--- src/rtl/mem_bus_router.sv ---
// mem_bus_router: byte-serial router from the CPU data bus to NUM_SLAVES memory-mapped slaves.
// The start address is decoded once against a base/mask table, with the lowest index winning.
// Multi-byte transfers then run little-endian, one byte per request/DV handshake.
// An optional per-byte timeout aborts a transfer that a slave never answers.

module mem_bus_router #(
  parameter int unsigned                    NUM_SLAVES  = 4,
  parameter int unsigned                    ADDR_W      = 32,
  parameter logic [NUM_SLAVES*ADDR_W-1:0]   REGION_BASE = '0,
  parameter logic [NUM_SLAVES*ADDR_W-1:0]   REGION_MASK = '0,
  parameter int unsigned                    TIMEOUT     = 1024
) (
  input  logic                      i_clk,
  input  logic                      i_rst_n,
  input  logic [ADDR_W-1:0]         i_bus_address,
  input  logic [31:0]               i_bus_data,
  input  logic                      i_bus_DV,
  input  logic [2:0]                i_bhw,
  input  logic                      i_write_notread,
  output logic [31:0]               o_bus_data,
  output logic                      o_bus_DV,
  output logic                      o_bus_err,
  output logic                      o_busy,
  output logic [NUM_SLAVES-1:0]     o_slv_request,
  output logic [ADDR_W-1:0]         o_slv_address,
  output logic [7:0]                o_slv_data,
  output logic                      o_slv_write,
  input  logic [8*NUM_SLAVES-1:0]   i_slv_data,
  input  logic [NUM_SLAVES-1:0]     i_slv_DV
);

  localparam int unsigned SelW = (NUM_SLAVES > 1) ? $clog2(NUM_SLAVES) : 1;

  typedef enum logic [1:0] {StIdle, StIssue, StWait} state_e;

  state_e                  state_q;
  logic [ADDR_W-1:0]       addr_q;
  logic [31:0]             data_q;
  logic [1:0]              last_q;
  logic                    write_q;
  logic [SelW-1:0]         sel_q;
  logic [1:0]              idx_q;
  logic [31:0]             timer_q;
  logic [31:0]             bus_data_q;
  logic                    bus_dv_q;
  logic                    bus_err_q;
  logic [NUM_SLAVES-1:0]   req_q;
  logic [ADDR_W-1:0]       slv_addr_q;
  logic [7:0]              slv_data_q;
  logic                    slv_write_q;

  logic                    dec_hit;
  logic [SelW-1:0]         dec_sel;
  logic                    size_ok;
  logic [1:0]              idx_inc;

  assign size_ok = (i_bhw == 3'd1) || (i_bhw == 3'd2) || (i_bhw == 3'd4);
  assign idx_inc = idx_q + 2'd1;

  // Region decode of the start address; the first (lowest) matching slave wins.
  always_comb begin
    dec_hit = 1'b0;
    dec_sel = '0;
    for (int unsigned s = 0; s < NUM_SLAVES; s++) begin
      if (!dec_hit &&
          ((i_bus_address & REGION_MASK[s*ADDR_W +: ADDR_W]) == REGION_BASE[s*ADDR_W +: ADDR_W])) begin
        dec_hit = 1'b1;
        dec_sel = SelW'(s);
      end
    end
  end

  // Transfer FSM; all bus and slave outputs are registered here.
  always_ff @(posedge i_clk) begin
    if (!i_rst_n) begin
      state_q     <= StIdle;
      addr_q      <= '0;
      data_q      <= '0;
      last_q      <= '0;
      write_q     <= 1'b0;
      sel_q       <= '0;
      idx_q       <= '0;
      timer_q     <= '0;
      bus_data_q  <= '0;
      bus_dv_q    <= 1'b0;
      bus_err_q   <= 1'b0;
      req_q       <= '0;
      slv_addr_q  <= '0;
      slv_data_q  <= '0;
      slv_write_q <= 1'b0;
    end else begin
      // Request is a single-cycle pulse that coincides with ISSUE.
      req_q <= '0;
      unique case (state_q)
        StIdle: begin
          if (i_bus_DV) begin
            addr_q     <= i_bus_address;
            data_q     <= i_bus_data;
            last_q     <= 2'(i_bhw - 3'd1);
            write_q    <= i_write_notread;
            sel_q      <= dec_sel;
            idx_q      <= '0;
            bus_data_q <= '0;
            if (!size_ok || !dec_hit) begin
              // Rejected without touching any slave; error completes next cycle.
              bus_dv_q  <= 1'b1;
              bus_err_q <= 1'b1;
            end else begin
              bus_dv_q       <= 1'b0;
              bus_err_q      <= 1'b0;
              state_q        <= StIssue;
              req_q[dec_sel] <= 1'b1;
              slv_addr_q     <= i_bus_address;
              slv_data_q     <= i_bus_data[7:0];
              slv_write_q    <= i_write_notread;
            end
          end
        end
        StIssue: begin
          state_q <= StWait;
          timer_q <= '0;
        end
        StWait: begin
          // A DV in the expiry cycle still wins over the timeout.
          if (i_slv_DV[sel_q]) begin
            if (!write_q) begin
              bus_data_q[idx_q*8 +: 8] <= i_slv_data[sel_q*8 +: 8];
            end
            if (idx_q == last_q) begin
              state_q   <= StIdle;
              bus_dv_q  <= 1'b1;
              bus_err_q <= 1'b0;
            end else begin
              idx_q        <= idx_inc;
              state_q      <= StIssue;
              req_q[sel_q] <= 1'b1;
              slv_addr_q   <= addr_q + ADDR_W'(idx_inc);
              slv_data_q   <= data_q[idx_inc*8 +: 8];
            end
          end else if ((TIMEOUT != 0) && (timer_q == TIMEOUT - 1)) begin
            state_q   <= StIdle;
            bus_dv_q  <= 1'b1;
            bus_err_q <= 1'b1;
          end else begin
            timer_q <= timer_q + 32'd1;
          end
        end
        default: state_q <= StIdle;
      endcase
    end
  end

  assign o_busy        = (state_q != StIdle);
  assign o_bus_data    = bus_data_q;
  assign o_bus_DV      = bus_dv_q;
  assign o_bus_err     = bus_err_q;
  assign o_slv_request = req_q;
  assign o_slv_address = slv_addr_q;
  assign o_slv_data    = slv_data_q;
  assign o_slv_write   = slv_write_q;

endmodule

--- config.mk ---
export PLATFORM = asap7
export DESIGN_NAME = mem_bus_router
export DESIGN_NICKNAME = d
export VERILOG_FILES = /design/src/rtl/mem_bus_router.sv
export SDC_FILE = /design/constraint.sdc
export NUM_CORES = 1
export LEC_CHECK = 0
export BUFFER_PORTS_ARGS = -buffer_cell BUFx4_ASAP7_75t_R
export CORE_MARGIN = 3
export CORE_UTILIZATION = 50
export CORNER = BC
export CTS_CLUSTER_SIZE = 28
export DETAILED_ROUTE_END_ITERATION = 8
export GPL_TIMING_DRIVEN = 0
export PLACE_DENSITY = 0.74
export SYNTH_ARGS = -nofsm -noshare
export SYNTH_HDL_FRONTEND = slang
export SYNTH_SLANG_ARGS = --single-unit
--- constraint.sdc ---
# times in ps, capacitances in fF
create_clock -name i_clk -period 1090 [get_ports i_clk]
set_clock_uncertainty 10 [all_clocks]
set_input_delay 163.5 -clock i_clk [delete_from_list [all_inputs] [get_ports i_clk]]
set_output_delay 163.5 -clock i_clk [all_outputs]
set_load 2 [all_outputs]
==> impl_metrics.xml, run 1 <==
<?xml version="1.0" encoding="UTF-8"?>
<metrics>
  <group name="outcome">
    <metric name="result_of_the_run" unit="">completed</metric>
  </group>
  <group name="critical_path">
    <metric name="critical-path-max-stage-delay" unit="ps">42</metric>
    <metric name="critical_path.top_delay_family" unit="">buffers and inverters</metric>
    <metric name="end_kind" unit="">flip-flop</metric>
    <metric name="cp_cell_sequence" unit="">BUFx2 &gt; BUFx2 &gt; AND2x2 &gt; NOR2x1 &gt; FAx1 &gt; INVx1 &gt; OR4x1 &gt; BUFx3 &gt; OR4x1 &gt; BUFx3 &gt; OA211x2 &gt; AO221x1 &gt; OA211x2</metric>
    <metric name="critical_path.n_buffers_inverters" unit="">5</metric>
    <metric name="cp_data_required_time" unit="ps">1139</metric>
    <metric name="timing.critical_path.slowest_stage_cell" unit="">DFFHQNx1</metric>
    <metric name="timing.critical_path.fanout_max" unit="">10</metric>
    <metric name="criticalPathCategory" unit="">reg2reg</metric>
    <metric name="critical_path_arrival" unit="ps">439</metric>
    <metric name="cp-start-kind" unit="">flip-flop</metric>
  </group>
  <group name="floorplanning">
    <metric name="chipHeight" unit="µm">22.21</metric>
    <metric name="num_io_pins" unit="">187</metric>
    <metric name="floorplan.die.width" unit="µm">22.21</metric>
    <metric name="design.die.area" unit="µm²">493.1</metric>
    <metric name="initial_utilization" unit="%">51.05</metric>
    <metric name="core_region_area" unit="µm²">257.2</metric>
    <metric name="rows" unit="">59</metric>
  </group>
  <group name="yosys">
    <metric name="dominantRegCellSynth" unit="">DFFHQNx1</metric>
    <metric name="post_synth_num_cell_types" unit="">32</metric>
    <metric name="synth_top_cell_by_area" unit="">DFFHQNx1</metric>
    <metric name="top_area_cell_type_share_of_the_netlist_area" unit="%">39.75</metric>
    <metric name="post_synth_inst_count" unit="">1043</metric>
    <metric name="synth_area" unit="µm²">131.3</metric>
    <metric name="asyncSetResetFlopFracSynth" unit="%">0</metric>
    <metric name="ys_seq_area_share" unit="%">39.75</metric>
    <metric name="synth-seq-cells" unit="">179</metric>
    <metric name="synth_area_leaders" unit="">DFFHQNx1 40%, OA211x2 12%, NAND2x1 6.0%, AO21x1 5.4%, BUFx2 4.3%</metric>
    <metric name="synth-warning-count" unit="">1</metric>
    <metric name="post_synth.cell_area_avg" unit="µm²">0.1259</metric>
  </group>
  <group name="clocking">
    <metric name="cts.sink_count" unit="">179</metric>
    <metric name="worst_skew_pair.late_latency" unit="ps">65</metric>
    <metric name="cts-buffers-inserted" unit="">17</metric>
    <metric name="clock_tree.buffer_depth" unit="">2</metric>
    <metric name="cts_hold_buf" unit="">0</metric>
    <metric name="clock_root_buffer" unit="">BUFx4</metric>
    <metric name="cts-resized-gates" unit="">0</metric>
    <metric name="tritoncts" unit="">built</metric>
    <metric name="postCtsSetupBuffers" unit="">0</metric>
    <metric name="cts.reportedPaths.clkPinSlew" unit="ps">13</metric>
    <metric name="htree_levels" unit="">4</metric>
  </group>
  <group name="pwr">
    <metric name="cellPowerDensity" unit="nW/µm²">4101</metric>
    <metric name="cellLeakagePower" unit="µW">0.1023</metric>
    <metric name="worst_ir_drop_vdd" unit="mV">1.691</metric>
  </group>
  <group name="timing">
    <metric name="setup-violations-final" unit="">0</metric>
    <metric name="totalNegativeSetupSlack" unit="ps">0</metric>
    <metric name="hold_violations_final" unit="">0</metric>
    <metric name="drv_slew" unit="">0</metric>
    <metric name="post-route-min-period" unit="ps">390.1</metric>
    <metric name="tightestPinTransition" unit="ps">62.47</metric>
    <metric name="maximum_frequency_from_static_timing_analysis" unit="MHz">2563</metric>
    <metric name="rsz0062_at_grt" unit="">false</metric>
    <metric name="post-route-period-util" unit="%">35.79</metric>
    <metric name="timing.slew.headroom" unit="%">80.48</metric>
  </group>
  <group name="placed_design">
    <metric name="port-buffer-count" unit="">155</metric>
    <metric name="hpwlAfterDp" unit="µm">2680</metric>
    <metric name="place.gp.congestion" unit="">0.5714</metric>
  </group>
  <group name="run">
    <metric name="drv.max_cap_violation_count" unit="">0</metric>
  </group>
  <group name="detailed_routing">
    <metric name="detailedRoute.firstPassIterationCount" unit="">4</metric>
    <metric name="route.detailed.wl_per_inst" unit="µm">2.567</metric>
    <metric name="m3_wirelength" unit="µm">1467</metric>
    <metric name="dr.first_iter.drc_count" unit="">291</metric>
    <metric name="detailroute.via_count" unit="">10350</metric>
    <metric name="routedLengthm2" unit="µm">1293</metric>
    <metric name="drc" unit="">0</metric>
    <metric name="routed_wl" unit="µm">3466</metric>
    <metric name="detail-route-antenna-nets" unit="">0</metric>
    <metric name="routed-wl-m4" unit="µm">531</metric>
    <metric name="via_density" unit="">7.664</metric>
  </group>
  <group name="global_routing">
    <metric name="first_pass_grt_wire_length" unit="µm">5179</metric>
    <metric name="grt_max_degree" unit="">17</metric>
    <metric name="grt_overflow_total" unit="">0</metric>
    <metric name="first_global_vias" unit="">9232</metric>
    <metric name="grt_util_all_layers" unit="%">8.294</metric>
  </group>
  <group name="finish">
    <metric name="area_growth_syn_to_layout" unit="%">19.39</metric>
    <metric name="final_nets" unit="">1327</metric>
    <metric name="postLayoutCoreUtil" unit="%">60.95</metric>
    <metric name="antenna_cells" unit="">0</metric>
    <metric name="ratio_of_cells_with_drive_above_1_in_the_final_layout" unit="%">42.45</metric>
  </group>
  <group name="worst_hold_path">
    <metric name="hold_path_class" unit="">reg2reg</metric>
  </group>
</metrics>
[state kept, by name (all words and copies together), names as in the netlist, 2 cells and up]
name and flops:
addr_q 32, data_q 32, o_bus_data 32, o_slv_address 32, timer_q 32, o_slv_data 8, idx_q 2, last_q 2
state_q 2
[cell families after synthesis]
group	count (synthesis)	synth area share (%)
AND/OR/NAND/NOR	347	23.98
AO/OA/AOI/OAI	297	24.69
buffers and inverters	193	8.328
flip-flops	179	39.75
XOR/XNOR	25	3.054
adder cells (fa/ha/maj)	1	0.1555
other	1	0.03331
[final timing paths]
path,startpoint,end,slack (ps),cells after the start
setup / recovery,idx_q[0],o_slv_address[29],700,13
hold / removal,o_bus_err,o_bus_err,31,1
setup reg to reg,idx_q[0],o_slv_address[29],700,13
hold reg to reg,o_bus_err,o_bus_err,31,1
[routing by layer]
layer	part of all wire, %	global-route usage [%]
M7	0.029	0.04620
M6	0	0
M5	4.9	2.772
M4	15	4.284
M3	42	14.73
M2	37	18.97
[per-stage QoR]
step / setup WS (ps) / area [µm²] / cells / hold slack (ps) / total power [µW]
after floorplan: 732.1 / 131.4 / 1045 / 29.04 / 378.7
after global placement: 698.6 / 150.7 / 1318 / 30.23 / 416.8
after detailed placement: 697.2 / 150.7 / 1318 / 31.03 / 417.4
after CTS: 703.0 / 156.8 / 1350 / 31.24 / 643.7
after global routing: 689.2 / 156.8 / 1350 / 33.94 / 656.8
final: 699.9 / 156.8 / 1350 / 31.11 / 642.8
[cells in the mapped netlist, types with 2 or more instances]
master and n:
NOR2x1 26, NAND2x1 90, OR3x1 61, AOI211x1 2
AO221x1 4, DFFHQNx1 179, OA21x2 30, INVx1 110
AO32x1 17, NOR3x1 2, OAI21x1 24, OR5x1 11
AND3x1 51, BUFx3 5, OR4x1 29, XOR2x2 22
AOI21x1 5, OA211x2 130, BUFx2 78, AND2x2 47
AO21x1 81, OR2x2 17, AND4x1 11, XNOR2x2 3
[placed cells by master, fill, tap and decap left out, drive strengths merged, types with 5 or more instances in the layout]
| cell type | count |
|---|---|
| BUF | 261 |
| DFFHQN | 179 |
| OA211 | 130 |
| INV | 117 |
| NAND2 | 90 |
| AO21 | 81 |
| OR3 | 61 |
| AND3 | 51 |
| AND2 | 48 |
| OA21 | 30 |
| OR4 | 29 |
| NOR2 | 26 |
| OAI21 | 24 |
| XOR2 | 22 |
| OR2 | 17 |
| AO32 | 17 |
| AND4 | 11 |
| OR5 | 11 |
| AOI21 | 5 |
[layout make-up]
class	count	area, µm²
Buffer	83	6.124
Clock buffer	23	4.739
Clock inverter	9	1.371
Fill cell	1364	100.4
Inverter	110	4.811
Multi-Input combinational cell	670	68.13
Sequential cell	179	52.20
Tap cell	118	3.441
Tie cell	3	0.1312
Timing Repair Buffer	155	15.82
[power breakdown]
| group | total [µW] | internal [µW] | switching, µW |
|---|---|---|---|
| logic | 128 | 66.8 | 61.1 |
| registers | 282 | 271 | 10.9 |
| clock network | 233 | 128 | 105 |
| total | 643 | 466 | 177 |
Note: power is estimated with default switching activity, not from simulation.
==> inputs of run 2 (changes only) <==
==> constraint.sdc (replaced) <==
# times in ps, capacitances in fF
create_clock -name i_clk -period 377 [get_ports i_clk]
set_clock_uncertainty 10 [all_clocks]
set_input_delay 56.55 -clock i_clk [delete_from_list [all_inputs] [get_ports i_clk]]
set_output_delay 56.55 -clock i_clk [all_outputs]
set_load 2 [all_outputs]
==> impl_metrics.xml, run 2 (synthesized netlist as in run 1, its figures left out) <==
<?xml version="1.0" encoding="UTF-8"?>
<metrics>
  <group name="clocking">
    <metric name="worst_skew_pair.late_latency" unit="ps">66</metric>
    <metric name="cts.reportedPaths.clkPinSlew" unit="ps">19</metric>
    <metric name="cts.sink_count" unit="">179</metric>
    <metric name="htree_levels" unit="">4</metric>
    <metric name="clock_tree.buffer_depth" unit="">2</metric>
    <metric name="postCtsSetupBuffers" unit="">0</metric>
    <metric name="clock_root_buffer" unit="">BUFx4</metric>
    <metric name="tritoncts" unit="">built</metric>
    <metric name="cts-buffers-inserted" unit="">17</metric>
  </group>
  <group name="detailed_routing">
    <metric name="route.detailed.wl_per_inst" unit="µm">2.561</metric>
    <metric name="routed_wl" unit="µm">3457</metric>
    <metric name="detailedRoute.firstPassIterationCount" unit="">4</metric>
    <metric name="drc" unit="">0</metric>
    <metric name="routed-wl-m4" unit="µm">524</metric>
    <metric name="routedLengthm2" unit="µm">1289</metric>
    <metric name="detailroute.via_count" unit="">10360</metric>
    <metric name="dr.first_iter.drc_count" unit="">346</metric>
    <metric name="m3_wirelength" unit="µm">1460</metric>
    <metric name="detail-route-antenna-nets" unit="">0</metric>
    <metric name="via_density" unit="">7.676</metric>
  </group>
  <group name="finish">
    <metric name="final_cell_count_no_fill" unit="">1350</metric>
    <metric name="antenna_cells" unit="">0</metric>
    <metric name="n_fill_cell" unit="">1366</metric>
    <metric name="layout_commonest_cell" unit="">DFFHQNx1</metric>
    <metric name="postLayoutCoreUtil" unit="%">60.97</metric>
    <metric name="finish.instance_area" unit="µm²">156.8</metric>
    <metric name="final_nets" unit="">1327</metric>
    <metric name="layout_common_cells" unit="">179 x DFFHQNx1, 156 x BUFx4, 130 x OA211x2</metric>
    <metric name="ratio_of_cells_with_drive_above_1_in_the_final_layout" unit="%">42.53</metric>
    <metric name="area_growth_syn_to_layout" unit="%">19.42</metric>
  </group>
  <group name="critical_path">
    <metric name="critical_path_arrival" unit="ps">418</metric>
    <metric name="worstReg2RegStart" unit="">idx_q[0]</metric>
    <metric name="cp_data_required_time" unit="ps">426</metric>
    <metric name="end_kind" unit="">flip-flop</metric>
    <metric name="flop2flop_setup_slack" unit="ps">8</metric>
    <metric name="cp-start-kind" unit="">flip-flop</metric>
    <metric name="worst_setup_path_endpoint" unit="">o_slv_address[29]</metric>
    <metric name="timing.critical_path.fanout_max" unit="">10</metric>
    <metric name="rr_endpoint" unit="">o_slv_address[29]</metric>
    <metric name="timing_startpoint_of_the_critical_path" unit="">idx_q[0]</metric>
    <metric name="reg2reg_depth" unit="">13</metric>
    <metric name="criticalPathCategory" unit="">reg2reg</metric>
  </group>
  <group name="pwr">
    <metric name="p_sw_share" unit="%">27.46</metric>
    <metric name="combinationalPowerShare" unit="%">19.9</metric>
    <metric name="clockPowerShare" unit="%">36.2</metric>
    <metric name="cellInternalPower" unit="µW">1347</metric>
    <metric name="cellLeakagePower" unit="µW">0.1024</metric>
    <metric name="cellPowerDensity" unit="nW/µm²">11840</metric>
    <metric name="power.sequential.fraction" unit="%">43.9</metric>
    <metric name="p_switching" unit="µW">510.0</metric>
    <metric name="worst_ir_drop_vdd" unit="mV">4.876</metric>
  </group>
  <group name="timing">
    <metric name="maximum_frequency_from_static_timing_analysis" unit="MHz">2713</metric>
    <metric name="post-route-min-period" unit="ps">368.6</metric>
    <metric name="timing.slew.headroom" unit="%">80.44</metric>
    <metric name="tightestPinTransition" unit="ps">62.59</metric>
    <metric name="hold_violations_final" unit="">0</metric>
    <metric name="drv_slew" unit="">0</metric>
    <metric name="setup-violations-final" unit="">0</metric>
    <metric name="post-route-worst-setup-slack" unit="ps">8.369</metric>
    <metric name="post-route-period-util" unit="%">97.78</metric>
  </group>
  <group name="placed_design">
    <metric name="detailed_place.area" unit="µm²">150.7</metric>
    <metric name="placement.setup.worst_slack" unit="ps">-12.52</metric>
    <metric name="port-buffer-count" unit="">155</metric>
    <metric name="post-place-cells" unit="">1318</metric>
    <metric name="hpwlAfterDp" unit="µm">2680</metric>
    <metric name="place.gp.congestion" unit="">0.5714</metric>
  </group>
  <group name="global_routing">
    <metric name="grt_util_all_layers" unit="%">8.294</metric>
    <metric name="first_global_vias" unit="">9232</metric>
    <metric name="grt_overflow_total" unit="">0</metric>
    <metric name="first_pass_grt_wire_length" unit="µm">5179</metric>
    <metric name="grt_max_degree" unit="">17</metric>
  </group>
  <group name="floorplanning">
    <metric name="rows" unit="">59</metric>
    <metric name="design.die.area" unit="µm²">493.1</metric>
    <metric name="initial_utilization" unit="%">51.05</metric>
    <metric name="num_io_pins" unit="">187</metric>
    <metric name="chipHeight" unit="µm">22.21</metric>
    <metric name="floorplan.die.width" unit="µm">22.21</metric>
    <metric name="core_region_area" unit="µm²">257.2</metric>
  </group>
  <group name="outcome">
    <metric name="result_of_the_run" unit="">completed</metric>
  </group>
  <group name="worst_hold_path">
    <metric name="hold_path_class" unit="">in2reg</metric>
  </group>
  <group name="run">
    <metric name="drv.max_cap_violation_count" unit="">0</metric>
  </group>
</metrics>
-- run 2: metal layers --
layer	share of wire (%)	global-route usage, %	vias to the layer above
M2	37	18.97	5511
M3	42	14.73	734
M5	5.1	2.772	11
M7	0.029	0.04620	-
M1	-	-	3998
M6	0.12	0	2
M4	15	4.284	106
-- run 2: power by group through the flow --
stage               Clock (µW)  Combinational [µW]  Sequential [µW]
floorplan                    0                 260              835
CTS                        675                 371              815
global route               695                 387              817
detailed placement           0                 369              838
finish                     673                 370              815
global placement             0                 367              837
-- run 2: area by class of cell --
cell class | instances | area [µm²] | area share (%)
Buffer | 83 | 6.153 | 3.924
Clock buffer | 23 | 4.739 | 3.022
Clock inverter | 9 | 1.371 | 0.8740
Inverter | 110 | 4.826 | 3.078
Multi-Input combinational cell | 670 | 68.13 | 43.45
Sequential cell | 179 | 52.20 | 33.29
Tap cell | 118 | 3.441 | 2.194
Tie cell | 3 | 0.1312 | 0.08368
Timing Repair Buffer | 155 | 15.82 | 10.09
-- run 2: worst min-delay path by stage --
stage,from,endpoint,slack [ps],cells after the start
global placement,o_bus_err,o_bus_err,30,1
global route,i_bus_data[26],data_q[26],3,2
detailed placement,o_bus_err,o_bus_err,31,1
finish,i_bus_address[6],addr_q[6],5,2
floorplan,o_bus_err,o_bus_err,29,1
CTS,i_bus_data[14],data_q[14],6,2
-- run 2: per-stage QoR --
stage / total power [µW] / hold slack, ps / setup TNS [ps]
floorplan: 1095 / 29.04 / 0
CTS: 1861 / 5.603 / 0
finish: 1857 / 4.874 / 0
global placement: 1205 / 30.23 / -51.59
global route: 1899 / 3.134 / -0.3182
detailed placement: 1207 / 31.03 / -65.09
-- run 2: worst max-delay path, cell delays in order, from the launching register on --
cell and delay (ps):
DFFHQNx1 42, BUFx3 24, BUFx3 24, AND2x2 28
NOR2x1 21, FAx1 29, INVx2 19, OR4x1 28
BUFx3 20, OR4x1 28, BUFx3 19, OA211x2 23
AO221x1 23, OA211x2 22
-- run 2: what timing repair did --
| item | in CTS | in global routing |
|---|---|---|
| resized for setup | 1 | 2 |
| gates cloned | 0 | 0 |
| pin swaps | 1 | 0 |
| hold buffers | 0 | 0 |
| endpoints found under the setup margin | 6 | 12 |
==> inputs of run 3 (changes only) <==
--- a/config.mk
+++ b/config.mk
@@ -13,6 +13,8 @@
 export DETAILED_ROUTE_END_ITERATION = 8
 export GPL_TIMING_DRIVEN = 0
 export PLACE_DENSITY = 0.74
+export SETUP_SLACK_MARGIN = 40.0
+export SLEW_MARGIN = 25
 export SYNTH_ARGS = -nofsm -noshare
 export SYNTH_HDL_FRONTEND = slang
 export SYNTH_SLANG_ARGS = --single-unit
==> impl_metrics.xml, run 3 (synthesized netlist as in run 1, its figures left out) <==
<?xml version="1.0" encoding="UTF-8"?>
<metrics>
  <group name="timing">
    <metric name="totalNegativeSetupSlack" unit="ps">0</metric>
    <metric name="post-route-min-period" unit="ps">329.7</metric>
    <metric name="post-route-period-util" unit="%">87.44</metric>
    <metric name="hold_violations_final" unit="">0</metric>
    <metric name="setup-violations-final" unit="">0</metric>
    <metric name="tightestPinTransition" unit="ps">61.96</metric>
    <metric name="post-route-worst-setup-slack" unit="ps">47.34</metric>
    <metric name="rsz0062_at_grt" unit="">false</metric>
    <metric name="drv_slew" unit="">0</metric>
    <metric name="timing.slew.headroom" unit="%">80.64</metric>
    <metric name="maximum_frequency_from_static_timing_analysis" unit="MHz">3033</metric>
  </group>
  <group name="clocking">
    <metric name="clock_tree.buffer_depth" unit="">2</metric>
    <metric name="cts.reportedPaths.clkPinSlew" unit="ps">18</metric>
    <metric name="cts.sink_count" unit="">179</metric>
    <metric name="htree_levels" unit="">4</metric>
    <metric name="worst_skew_pair.late_latency" unit="ps">66</metric>
    <metric name="clock_root_buffer" unit="">BUFx4</metric>
    <metric name="cts_hold_buf" unit="">0</metric>
    <metric name="cts-buffers-inserted" unit="">17</metric>
    <metric name="tritoncts" unit="">built</metric>
  </group>
  <group name="detailed_routing">
    <metric name="dr.first_iter.drc_count" unit="">273</metric>
    <metric name="detailroute.via_count" unit="">10540</metric>
    <metric name="routed_wl" unit="µm">3456</metric>
    <metric name="detailedRoute.firstPassIterationCount" unit="">4</metric>
    <metric name="route.detailed.wl_per_inst" unit="µm">2.558</metric>
    <metric name="via_density" unit="">7.799</metric>
    <metric name="routedLengthm2" unit="µm">1268</metric>
    <metric name="m3_wirelength" unit="µm">1436</metric>
    <metric name="drc" unit="">0</metric>
    <metric name="routed-wl-m4" unit="µm">559</metric>
    <metric name="detail-route-antenna-nets" unit="">0</metric>
  </group>
  <group name="critical_path">
    <metric name="timing.critical_path.slowest_stage_cell" unit="">DFFHQNx2</metric>
    <metric name="cp_cell_sequence" unit="">BUFx2 &gt; AND2x4 &gt; NOR2x2 &gt; FAx1 &gt; INVx2 &gt; OR4x1 &gt; BUFx3 &gt; OR4x1 &gt; BUFx3 &gt; OA211x2 &gt; AO221x1 &gt; OA211x2</metric>
    <metric name="timing.critical_path.fanout_max" unit="">10</metric>
    <metric name="worstReg2RegStart" unit="">idx_q[1]</metric>
    <metric name="end_kind" unit="">flip-flop</metric>
    <metric name="rr_endpoint" unit="">o_slv_address[29]</metric>
    <metric name="cp-start-kind" unit="">flip-flop</metric>
    <metric name="critical-path-max-stage-delay" unit="ps">50</metric>
    <metric name="critical_path_arrival" unit="ps">382</metric>
    <metric name="critical_path.n_buffers_inverters" unit="">4</metric>
    <metric name="flop2flop_setup_slack" unit="ps">47</metric>
    <metric name="reg2reg_depth" unit="">12</metric>
    <metric name="criticalPathCategory" unit="">reg2reg</metric>
    <metric name="cp_data_required_time" unit="ps">430</metric>
    <metric name="critical_path.top_delay_family" unit="">simple AND/OR/NAND/NOR gates</metric>
  </group>
  <group name="worst_hold_path">
    <metric name="hold_path_class" unit="">in2reg</metric>
    <metric name="min_path_cells" unit="">2</metric>
    <metric name="hold_path_end" unit="">addr_q[10]</metric>
    <metric name="timing.hold.worst.start" unit="">i_bus_address[10]</metric>
  </group>
  <group name="finish">
    <metric name="ratio_of_cells_with_drive_above_1_in_the_final_layout" unit="%">42.82</metric>
    <metric name="finish.instance_area" unit="µm²">157.5</metric>
    <metric name="area_growth_syn_to_layout" unit="%">19.95</metric>
    <metric name="antenna_cells" unit="">0</metric>
    <metric name="final_nets" unit="">1330</metric>
    <metric name="n_fill_cell" unit="">1412</metric>
    <metric name="postLayoutCoreUtil" unit="%">61.24</metric>
    <metric name="layout_common_cells" unit="">178 x DFFHQNx1, 156 x BUFx4, 130 x OA211x2</metric>
    <metric name="layout_commonest_cell" unit="">DFFHQNx1</metric>
  </group>
  <group name="floorplanning">
    <metric name="core_region_area" unit="µm²">257.2</metric>
    <metric name="design.die.area" unit="µm²">493.1</metric>
    <metric name="rows" unit="">59</metric>
    <metric name="chipHeight" unit="µm">22.21</metric>
    <metric name="initial_utilization" unit="%">51.05</metric>
    <metric name="num_io_pins" unit="">187</metric>
    <metric name="floorplan.die.width" unit="µm">22.21</metric>
  </group>
  <group name="pwr">
    <metric name="power.sequential.fraction" unit="%">42.6</metric>
    <metric name="cellPowerDensity" unit="nW/µm²">12150</metric>
    <metric name="worst_ir_drop_vdd" unit="mV">4.403</metric>
    <metric name="p_switching" unit="µW">497.5</metric>
    <metric name="clockPowerShare" unit="%">38.1</metric>
    <metric name="p_sw_share" unit="%">26.00</metric>
    <metric name="combinationalPowerShare" unit="%">19.3</metric>
    <metric name="cellLeakagePower" unit="µW">0.1042</metric>
    <metric name="cellInternalPower" unit="µW">1416</metric>
  </group>
  <group name="global_routing">
    <metric name="grt_max_degree" unit="">17</metric>
    <metric name="first_pass_grt_wire_length" unit="µm">5130</metric>
    <metric name="grt_util_all_layers" unit="%">8.211</metric>
    <metric name="first_global_vias" unit="">9236</metric>
    <metric name="grt_overflow_total" unit="">0</metric>
  </group>
  <group name="run">
    <metric name="drv.max_cap_violation_count" unit="">0</metric>
  </group>
  <group name="placed_design">
    <metric name="port-buffer-count" unit="">155</metric>
    <metric name="placement.setup.worst_slack" unit="ps">14.61</metric>
    <metric name="hpwlAfterDp" unit="µm">2681</metric>
    <metric name="detailed_place.area" unit="µm²">150.9</metric>
    <metric name="place.gp.congestion" unit="">0.5636</metric>
  </group>
  <group name="outcome">
    <metric name="result_of_the_run" unit="">completed</metric>
  </group>
</metrics>
==> run 3: cell count changes in the layout (fill, tap and decap cells not counted), sizes merged <==
cell / previous run / this run
CKINVDC: 2 / 0
BUF: 261 / 266
INV: 117 / 115
==> run 3: per-layer routing <==
metal,vias to the layer above,track usage [%],share of wire (%)
M3,766,14.39,42
M1,4002,-,-
M5,4,2.845,5.5
M6,0,0,0
M4,118,4.473,16
M2,5647,18.74,37
M7,-,0,0
==> run 3: worst max-delay path by stage <==
stage	start	endpoint	slack, ps	cells after the start
2_1_floorplan	idx_q[0]	o_slv_address[29]	41	13
3_3_place_gp	idx_q[0]	o_slv_address[29]	15	13
3_5_place_dp	idx_q[0]	o_slv_address[29]	15	13
4_1_cts	idx_q[0]	o_slv_address[29]	44	13
5_1_grt	idx_q[0]	o_slv_address[29]	43	13
6_report	idx_q[1]	o_slv_address[29]	47	12
==> run 3: power groups by stage <==
| stage | Clock [µW] | Combinational, µW | Sequential, µW |
|---|---|---|---|
| after floorplan | 0 | 260 | 835 |
| after global placement | 0 | 368 | 837 |
| after detailed placement | 0 | 369 | 838 |
| after CTS | 730 | 371 | 816 |
| after global routing | 753 | 386 | 817 |
| final | 729 | 369 | 815 |
==> run 3: layout make-up <==
class                   count  area, µm²  area share (%)
multi-input cells         670      68.31           43.37
flip-flops and latches    179      52.21           33.15
repair buffers            158      16.08           10.21
plain buffers              83      6.255           3.971
clock buffers              25      5.701           3.619
inverters                 110      4.841           3.073
well taps                 118      3.441           2.185
clock inverters             5     0.5395          0.3425
tie cells                   3     0.1312         0.08331
==> run 3: timing repair <==
| action | 4_1_cts | 5_1_grt |
|---|---|---|
| setup buffers | 2 | 1 |
| pin swaps | 1 | 1 |
| gates resized for setup | 2 | 4 |
| endpoints found under the setup margin | 17 | 5 |
| endpoints found under the hold margin | 0 | 0 |
==> run 3: worst register-to-register path: cells and delay by family, from the launching register on <==
kind | cells | stage delay, ps
buf+inv | 4 | 79
simple gates | 4 | 92
compound gates | 3 | 69
fa+ha+maj | 1 | 28
flops | 1 | 50
==> run 3: through the flow <==
step | hold WS [ps] | total power [µW] | std cells
2_1_floorplan | 29.04 | 1095 | 1045
5_1_grt | 0.4311 | 1955 | 1351
6_report | 3.480 | 1914 | 1351
4_1_cts | 5.639 | 1916 | 1350
3_3_place_gp | 30.20 | 1205 | 1318
3_5_place_dp | 30.41 | 1206 | 1318
